### src/rtl/stream_sum_accumulator_pkg.sv
// Shared definitions for the streaming sum accumulator: adder width and
// FSM state encodings.
package stream_sum_accumulator_pkg;

   // Width of the core parallel-prefix adder datapath.
   localparam int ADD_W = 16;

   // Accumulator FSM states.
   typedef enum logic [1:0] {
      ST_IDLE  = 2'd0,
      ST_ACCUM = 2'd1,
      ST_DONE  = 2'd2
   } acc_state_e;

endpackage : stream_sum_accumulator_pkg

### src/rtl/stream_sum_accumulator_adder.sv
// Existing 16-bit carry-in-less parallel-prefix adder. Group generate and
// propagate terms are combined by recursive doubling (Kogge-Stone), so each
// level doubles the span every bit position has resolved. The 17-bit result
// carries the final carry out in its MSB.
module RecursiveAdder
   import stream_sum_accumulator_pkg::*;
(
   input  logic [ADD_W-1:0] a,
   input  logic [ADD_W-1:0] b,
   output logic [ADD_W:0]   sum
);

   localparam int LVLS = $clog2(ADD_W);

   // g_s[k][i]: carry out of bit i considering bits [i : i-2^k+1].
   // p_s[k][i]: those same bits all propagate. Bit positions whose span
   // already reaches bit 0 only need g; their p is masked off by the
   // shifted operand and never affects the result.
   logic [ADD_W-1:0] g_s [0:LVLS];
   logic [ADD_W-1:0] p_s [0:LVLS-1];

   assign g_s[0] = a & b;
   assign p_s[0] = a ^ b;

   genvar lvl;
   generate
      for (lvl = 0; lvl < LVLS; lvl++) begin : g_level
         assign g_s[lvl+1] = g_s[lvl] | (p_s[lvl] & (g_s[lvl] << (1 << lvl)));
         if (lvl < LVLS - 1) begin : g_prop
            assign p_s[lvl+1] = p_s[lvl] & (p_s[lvl] << (1 << lvl));
         end
      end
   endgenerate

   // The carry into bit i is the resolved generate of bit i-1; bit 0 has
   // no carry in.
   assign sum = {g_s[LVLS][ADD_W-1], p_s[0] ^ {g_s[LVLS][ADD_W-2:0], 1'b0}};

endmodule : RecursiveAdder

### src/rtl/stream_sum_accumulator.sv
// Packetised stream accumulator. Each accepted 16-bit beat is added to the
// running low half through the prefix adder; the adder carry increments an
// HI_W-bit high half. One result per packet is presented on a valid/ready
// output one cycle after the last beat is accepted.
module stream_sum_accumulator
   import stream_sum_accumulator_pkg::*;
#(
   parameter int HI_W  = 8,
   parameter int CNT_W = 8
)
(
   input  logic                  clk,
   input  logic                  rst_n,
   input  logic                  in_valid,
   output logic                  in_ready,
   input  logic [ADD_W-1:0]      in_data,
   input  logic                  in_last,
   output logic                  out_valid,
   input  logic                  out_ready,
   output logic [ADD_W+HI_W-1:0] out_sum,
   output logic [CNT_W-1:0]      out_count,
   output logic                  out_ovf
);

   acc_state_e             state_r;
   logic [ADD_W-1:0]       acc_lo_r;
   logic [HI_W-1:0]        acc_hi_r;
   logic [CNT_W-1:0]       count_r;
   logic                   ovf_r;
   logic                   out_valid_r;
   logic [ADD_W+HI_W-1:0]  out_sum_r;
   logic [CNT_W-1:0]       out_count_r;
   logic                   out_ovf_r;

   logic                   beat_s;
   logic [ADD_W-1:0]       add_a_s;
   logic [ADD_W:0]         add_sum_s;
   logic [HI_W-1:0]        hi_base_s;
   logic [HI_W-1:0]        hi_next_s;
   logic [CNT_W-1:0]       cnt_next_s;
   logic                   ovf_base_s;
   logic                   ovf_next_s;

   // Input is refused only while a finished result waits for downstream.
   assign in_ready = (state_r != ST_DONE);

   RecursiveAdder u_adder (
      .a   (add_a_s),
      .b   (in_data),
      .sum (add_sum_s)
   );

   // Select adder operand and post-beat totals; IDLE acts as a cleared accumulator.
   always_comb begin
      beat_s = in_valid && (state_r != ST_DONE);
      if (state_r == ST_IDLE) begin
         add_a_s    = {ADD_W{1'b0}};
         hi_base_s  = {HI_W{1'b0}};
         ovf_base_s = 1'b0;
         cnt_next_s = {{(CNT_W-1){1'b0}}, 1'b1};
      end else begin
         add_a_s    = acc_lo_r;
         hi_base_s  = acc_hi_r;
         ovf_base_s = ovf_r;
         if (count_r == {CNT_W{1'b1}}) begin
            cnt_next_s = count_r;
         end else begin
            cnt_next_s = count_r + {{(CNT_W-1){1'b0}}, 1'b1};
         end
      end
      hi_next_s  = hi_base_s + {{(HI_W-1){1'b0}}, add_sum_s[ADD_W]};
      ovf_next_s = ovf_base_s | (add_sum_s[ADD_W] && (hi_base_s == {HI_W{1'b1}}));
   end

   // FSM, accumulator registers and registered result outputs.
   always_ff @(posedge clk or negedge rst_n) begin
      if (!rst_n) begin
         state_r     <= ST_IDLE;
         acc_lo_r    <= {ADD_W{1'b0}};
         acc_hi_r    <= {HI_W{1'b0}};
         count_r     <= {CNT_W{1'b0}};
         ovf_r       <= 1'b0;
         out_valid_r <= 1'b0;
         out_sum_r   <= {(ADD_W+HI_W){1'b0}};
         out_count_r <= {CNT_W{1'b0}};
         out_ovf_r   <= 1'b0;
      end else begin
         case (state_r)
            ST_IDLE, ST_ACCUM: begin
               if (beat_s) begin
                  acc_lo_r <= add_sum_s[ADD_W-1:0];
                  acc_hi_r <= hi_next_s;
                  count_r  <= cnt_next_s;
                  ovf_r    <= ovf_next_s;
                  if (in_last) begin
                     state_r     <= ST_DONE;
                     out_valid_r <= 1'b1;
                     out_sum_r   <= {hi_next_s, add_sum_s[ADD_W-1:0]};
                     out_count_r <= cnt_next_s;
                     out_ovf_r   <= ovf_next_s;
                  end else begin
                     state_r <= ST_ACCUM;
                  end
               end else begin
                  state_r <= state_r;
               end
            end
            ST_DONE: begin
               if (out_ready) begin
                  state_r     <= ST_IDLE;
                  out_valid_r <= 1'b0;
               end else begin
                  state_r <= ST_DONE;
               end
            end
            default: begin
               state_r     <= ST_IDLE;
               out_valid_r <= 1'b0;
            end
         endcase
      end
   end

   assign out_valid = out_valid_r;
   assign out_sum   = out_sum_r;
   assign out_count = out_count_r;
   assign out_ovf   = out_ovf_r;

endmodule : stream_sum_accumulator
### config.mk
export PLATFORM = ihp-sg13g2
export DESIGN_NAME = stream_sum_accumulator
export DESIGN_NICKNAME = d
export VERILOG_FILES = /design/src/rtl/stream_sum_accumulator_pkg.sv /design/src/rtl/stream_sum_accumulator_adder.sv /design/src/rtl/stream_sum_accumulator.sv
export SDC_FILE = /design/constraint.sdc
export NUM_CORES = 1
export LEC_CHECK = 0
export BUFFER_PORTS_ARGS = -buffer_cell sg13g2_buf_2
export CORE_UTILIZATION = 51
export CTS_CLUSTER_SIZE = 7
export DETAILED_ROUTE_END_ITERATION = 12
export PLACE_DENSITY = 0.81
export SYNTH_ARGS = -nofsm -noshare
export SYNTH_HDL_FRONTEND = slang
export SYNTH_SLANG_ARGS = --single-unit
export TNS_END_PERCENT = 100
### constraint.sdc
create_clock -name clk -period 3 [get_ports clk]
set_clock_uncertainty 0.05 [all_clocks]
set_input_delay 0.3 -clock clk [delete_from_list [all_inputs] [get_ports clk]]
set_output_delay 0.3 -clock clk [all_outputs]
set_load 0.005 [all_outputs]
==> results of run 1 <==
==> worst max-delay path: cells and delay by family, from the launching register on <==
kind / cells / cell delay, ns
flops: 1 / 0.20
buf+inv: 2 / 0.33
simple gates: 4 / 0.77
compound gates: 6 / 0.91
==> layer usage <==
layer	track usage (%)	part of all wire (%)	up-vias
Metal2	21.2	51	2063
Metal1	-	-	2279
Metal4	0.323	4.9	7
Metal3	12.4	44	162
Metal5	0	0.21	-
==> synthesized netlist by cell type (all sizes together) <==
| cell | n | area, um2 |
|---|---|---|
| a21o | 25 | 321 |
| a21oi | 53 | 486 |
| a221oi | 9 | 131 |
| a22oi | 15 | 163 |
| and2 | 21 | 191 |
| and3 | 3 | 38.1 |
| and4 | 1 | 14.5 |
| buf | 56 | 552 |
| dfrbpq | 69 | 3380 |
| inv | 32 | 176 |
| mux2 | 4 | 72.6 |
| nand2 | 80 | 584 |
| nand2b | 5 | 45.4 |
| nand3 | 20 | 181 |
| nand3b | 1 | 12.7 |
| nand4 | 3 | 32.7 |
| nor2 | 40 | 290 |
| nor2b | 6 | 54.4 |
| nor3 | 14 | 127 |
| nor4 | 4 | 43.5 |
| o21ai | 87 | 789 |
| or2 | 8 | 72.6 |
| or3 | 4 | 50.8 |
| or4 | 6 | 87.1 |
| xnor2 | 25 | 363 |
| xor2 | 16 | 232 |
==> layout make-up <==
type                            instances  area [um2]
Clock buffer                           17         392
Clock inverter                         11        59.9
Multi-Input combinational cell        450        4380
Inverter                               32         176
Fill cell                             901        6770
Sequential cell                        69        3380
Timing Repair Buffer                  108         884
==> power by group through the flow <==
| stage | Combinational [mW] | Clock [mW] | Sequential, mW |
|---|---|---|---|
| final | 1.08 | 0.684 | 1.78 |
| after detailed placement | 1.07 | 0 | 1.79 |
| after CTS | 1.07 | 0.698 | 1.78 |
| after floorplan | 0.867 | 0 | 1.72 |
| after global placement | 1.03 | 0 | 1.78 |
| after global routing | 1.21 | 0.740 | 1.80 |
==> through the flow <==
stage / util [%] / power (mW)
after floorplan: - / 2.58
after CTS: 57.8 / 3.55
after global placement: 55.0 / 2.81
after global routing: 57.8 / 3.75
final: 57.8 / 3.54
after detailed placement: 55.0 / 2.86
==> logic make-up (layout without fill, tap and decap cells) <==
| group | after synthesis | count (layout) | synth area share, % |
|---|---|---|---|
| AO/OA/AOI/OAI | 189 | 189 | 22.3 |
| XOR/XNOR | 41 | 41 | 7.01 |
| buffers and inverters | 88 | 168 | 8.57 |
| flip-flops | 69 | 69 | 39.8 |
| multiplexers | 4 | 4 | 0.855 |
| AND/OR/NAND/NOR | 216 | 216 | 21.5 |
==> registers in the layout, summed over array words and instances, names as in the netlist <==
signal and count:
ovf_r 1, out_valid 1, acc_hi_r 8, out_count 8, acc_lo_r 16, out_sum 24
state_r 2, count_r 8, out_ovf 1
==> how the worst max path moves through the flow <==
stage / depth (start not counted) / slack [ns] / to
4_1_cts: 12 / 0.67 / acc_hi_r[7]
2_1_floorplan: 13 / 0.98 / out_sum[22]
3_5_place_dp: 12 / 0.69 / acc_hi_r[6]
5_1_grt: 12 / 0.47 / acc_hi_r[7]
3_3_place_gp: 12 / 0.76 / out_sum[22]
6_report: 12 / 0.65 / acc_hi_r[6]
==> placed cells by master, fill, tap and decap left out <==
cell type,netlist,final
o21ai_1,87,87
nand2_1,79,79
dfrbpq_1,69,69
buf_2,6,55
buf_1,39,53
a21oi_1,52,52
inv_1,31,42
nor2_1,40,40
xnor2_1,25,25
a21o_1,23,23
and2_1,21,21
nand3_1,20,20
xor2_1,16,16
buf_8,6,16
a22oi_1,15,15
nor3_1,14,14
a221oi_1,9,9
or2_1,8,8
or4_1,6,6
nor2b_1,6,6
nand2b_1,5,5
or3_1,4,4
mux2_1,4,4
nor4_1,4,4
nand4_1,3,3
and3_1,3,3
a21o_2,2,2
inv_2,1,1
a21oi_2,1,1
nand2_2,1,1
nand3b_1,1,1
and4_1,1,1
buf_4,5,1
==> reports/metrics.yaml, run 1 <==
hold_violations: 0
routedWlPerCell_um: 23.4
syn_inst: 607
insertion_delay_ns: 0.33
place_area_um2: 8820
report.final.slew_viol_count: 0
run_status: "finished, violations left"
drc_errors: 0
rrSetupSlack_ns: 0.65
ir_drop_uv: 3780
worstHoldPathType: "input port to asynchronous set/reset pin"
place_ws_ns: 0.688
clkPwrFrac_pct: 19.3
path_common_cell: "a21o_1"
r2r-start: "state_r[1]"
power_per_cell_area_nw_per_um2: 381
slew_headroom_pct: 86.1
power_frac_seq_pct: 50.2
start_util_pct: 52.9
critPathMaxStageDelay_ns: 0.23
path_class: "register to register"
violations: "max-fanout violations"
setup_tns_ns: 0
rsz0062_at_grt: "false"
wl_metal3_mm: 6.99
cp_cell_sequence: "buf_1 -> or2_1 -> buf_1 -> a21oi_1 -> or4_1 -> or3_1 -> a21o_1 -> a21o_2 -> a21oi_2 -> nand4_1 -> a21o_1 -> a21o_1"
cp.required_ns: 3.17
clock_sinks: 69
metal4WireLength_um: 791
num_rows: 33
routed_wl_mm: 16.1
reg2reg_to: "acc_hi_r[6]"
switching_share_pct: 29.2
diodes: 0
yosys_register_bits: 69
io_buffers: 55
p_int_mw: 2.51
coreArea_um2: 16000
start_kind: "register"
die_h_um: 164
drt-metal2-wl_mm: 8.24
area_growth_pct: 9.23
gp_congestion: 0.471
p_switching_mw: 1.03
fin_ws_ns: 0.648
synth-seq-area-share_pct: 39.8
arrival_ns: 2.52
die_w_um: 164
cts_tree: "built"
vias: 4511
yosysUniqueCellTypes: 33
crit_fanout: 7
final_net_count: 699
max_freq_ghz: 0.425
drive_gt1_share_pct: 11.2
die_area_um2: 26900
dpl.hpwl_mm: 12.3
leakagePower_nw: 468
min_period_ns: 2.35
max-cap-violations: 0
grt_pass1_vias: 4222
via_per_inst: 6.57
track_usage_pct: 8.22
clk_path_buf_depth: 2
h-tree-depth: 4
p_comb_share_pct: 30.4
dp_cells: 659
cts_inserted_buffers: 17
clockRootBuffer: "buf_4"
grt_overflow_total: 0
finalHoldWorstSlack_ns: 0.139
reg2reg_depth: 12
syn_nets: 628
io_pins: 56
antenna_found_initial: 0
ctsResizeCount: 0
taps: 0
fin_crit_sh_pct: 78.4
netlist_area_um2: 8490
setup.worst_path.end_class: "register"
setup_viol_count_final: 0
grt_pass1_wl_mm: 25.6
ant_nets: 0
stdcell_count: 687
clk_pin_slew_ns: 0.04
postCtsHoldBufs: 0
drt_iter0_markers: 333
grt_max_degree: 17
avgSynthCellArea_um2: 14.0
yosysWarnings: 1
final_cell_area_um2: 9280
cts_setup_buffers: 0
first_pass_iters: 5
tightest_slew_ns: 0.349
drv_fanout: 1
crit_start: "state_r[1]"
slowest_stage: "nand4_1"
Power figures use the tool's default switching activity.
==> run 2, diff against run 1 <==
--- a/config.mk
+++ b/config.mk
@@ -9,7 +9,7 @@
 export CORE_UTILIZATION = 51
 export CTS_CLUSTER_SIZE = 7
 export DETAILED_ROUTE_END_ITERATION = 12
-export PLACE_DENSITY = 0.81
+export PLACE_DENSITY = 0.84
 export SYNTH_ARGS = -nofsm -noshare
 export SYNTH_HDL_FRONTEND = slang
 export SYNTH_SLANG_ARGS = --single-unit
==> constraint.sdc (replaced) <==
create_clock -name clk -period 2.13 [get_ports clk]
set_clock_uncertainty 0.05 [all_clocks]
set_input_delay 0.213 -clock clk [delete_from_list [all_inputs] [get_ports clk]]
set_output_delay 0.213 -clock clk [all_outputs]
set_load 0.005 [all_outputs]
==> run 2 against run 1 <==
The run still ends with max-fanout violations unresolved. Worst hold slack got worse by 0.078 ns. Register-to-register slack got worse by 0.51 ns. Routed wire length is 3.5% higher. Critical path depth decreased by 2. Non-clock buffer count increased by 11. Largest cell class unchanged.
==> reports/metrics.yaml, run 2 (same netlist as run 1, synthesis figures left out) <==
fin_crit_sh_pct: 93.4  # +15 points
setup.worst_path.end_class: "register"
coreArea_um2: 16000  # unchanged
leakagePower_nw: 468  # about the same
track_usage_pct: 8.58  # +0.37 points
max-cap-violations: 0  # unchanged
largest_reg_flops: 24  # unchanged
drive_gt1_share_pct: 11.7  # +0.54 points
setup_tns_ns: 0  # unchanged
io_pins: 56  # unchanged
cts_tree: "built"
die_area_um2: 26900  # unchanged
violations: "max-fanout violations"
tightest_slew_ns: 0.283  # -0.0664 ns
grt_max_degree: 17  # unchanged
drc_errors: 0  # unchanged
final_cell_mix: "o21ai_1 (87), nand2_1 (79), dfrbpq_1 (69)"
cts_inserted_buffers: 17  # unchanged
antenna_found_initial: 0  # unchanged
h-tree-depth: 4  # unchanged
crit_fanout: 7  # unchanged
grt_pass1_vias: 4360  # +3.3%
stdcell_count: 698  # +1.6%
area_growth_pct: 10.3
dpl.hpwl_mm: 12.8  # +3.8%
final_net_count: 710  # +1.6%
clock_sinks: 69  # unchanged
routedWlPerCell_um: 23.8  # +1.9%
diodes: 0  # unchanged
num_rows: 33  # unchanged
min_period_ns: 1.99  # -0.362 ns
clockRootBuffer: "buf_4"
gp_congestion: 0.485  # +3.0%
first_pass_iters: 5  # unchanged
via_per_inst: 6.46  # -1.6%
clk_pin_slew_ns: 0.04  # about the same
start_util_pct: 52.9  # unchanged
rsz0062_at_grt: "false"
clk_path_buf_depth: 2  # unchanged
power_per_cell_area_nw_per_um2: 537  # +41%
dp_cells: 666  # +1.1%
insertion_delay_ns: 0.33  # about the same
die_h_um: 164  # unchanged
postCtsHoldBufs: 0  # unchanged
cp.required_ns: 2.29  # -0.88 ns
place_area_um2: 8870  # +0.58%
setup_viol_count_final: 0  # unchanged
die_w_um: 164  # unchanged
max_freq_ghz: 0.503  # +18%
arrival_ns: 2.15  # -0.37 ns
routed_wl_mm: 16.6  # +3.5%
grt_pass1_wl_mm: 27.0  # +5.3%
worstHoldPathType: "input port to register"
final_cell_area_um2: 9370  # +1.0%
ant_nets: 0  # unchanged
layout_commonest_cell: "o21ai_1"
ir_drop_uv: 12200  # +220%
taps: 0  # unchanged
run_status: "finished, violations left"
drt_iter0_markers: 292  # -12%
grt_overflow_total: 0  # unchanged
slew_headroom_pct: 88.7  # +2.6 points
start_kind: "register"
hold_violations: 0  # unchanged
path_class: "register to register"
drv_fanout: 1  # unchanged
io_buffers: 55  # unchanged
vias: 4510  # -0.022%
report.final.slew_viol_count: 0  # unchanged
run 2: cell count changes in the layout (fill, tap and decap cells not counted):
cell	previous run	this run
buf_1	53	60
buf_2	55	58
buf_4	1	2
or2_1	8	7
or2_2	0	1
run 2: critical path, cell delays in order, from the launching register on:
cell,delay [ns]
dfrbpq_1,0.22
nor2_1,0.15
buf_1,0.20
buf_2,0.17
or2_1,0.10
nand3_1,0.14
a221oi_1,0.23
nor2b_1,0.17
xnor2_1,0.17
mux2_1,0.20
a22oi_1,0.08
run 2: final timing paths:
check / from / cells after the start / endpoint / slack (ns)
max: state_r[1] / 10 / acc_lo_r[13] / 0.14
min in group asynchronous: rst_n / 1 / acc_lo_r[12] / 0.09
min: in_data[0] / 3 / acc_lo_r[0] / 0.06
max in group asynchronous: rst_n / 3 / count_r[2] / 1.37
max reg2reg: state_r[1] / 10 / acc_lo_r[13] / 0.14
min reg2reg: out_count[3] / 2 / out_count[3] / 0.23
run 2: power by group:
group          total [mW]  internal [mW]  switching [mW]
Combinational        1.55          0.678           0.876
Clock               0.962          0.581           0.381
Sequential           2.51           2.29           0.224
run 2: area by class of cell:
class                      count  area (um2)
inverter                      32         176
multi-input combinational    450        4390
timing repair buffer         119         976
clock buffer                  17         392
clock inverter                11        59.9
sequential                    69        3380
fill                         871        6680
run 2: repair_timing:
| item | in CTS | in global routing |
|---|---|---|
| endpoints found under the setup margin | 0 | 8 |
| gates resized for setup | 0 | 3 |
| setup buffers | 0 | 4 |
run 2: metrics by stage:
| step | utilization (%) | hold WS (ns) | power (mW) | setup WS, ns |
|---|---|---|---|---|
| after detailed placement | 55.3 | 0.225 | 4.05 | 0.0556 |
| after floorplan | - | 0.220 | 3.64 | 0.194 |
| after global routing | 58.4 | 0.0406 | 5.31 | 0.00573 |
| final | 58.4 | 0.0608 | 5.03 | 0.140 |
| after CTS | 58.1 | 0.0438 | 5.03 | 0.111 |
| after global placement | 55.3 | 0.220 | 3.97 | 0.109 |
run 2: metal layers:
| metal | up-vias | track usage (%) | share of wire [%] | wire [um] |
|---|---|---|---|---|
| Metal1 | 2300 | - | - | - |
| Metal2 | 2013 | 22.6 | 52 | 8720 |
| Metal3 | 197 | 12.6 | 42 | 7010 |
| Metal4 | 0 | 0.221 | 5.4 | 895 |
| Metal5 | - | 0 | 0 | 0 |
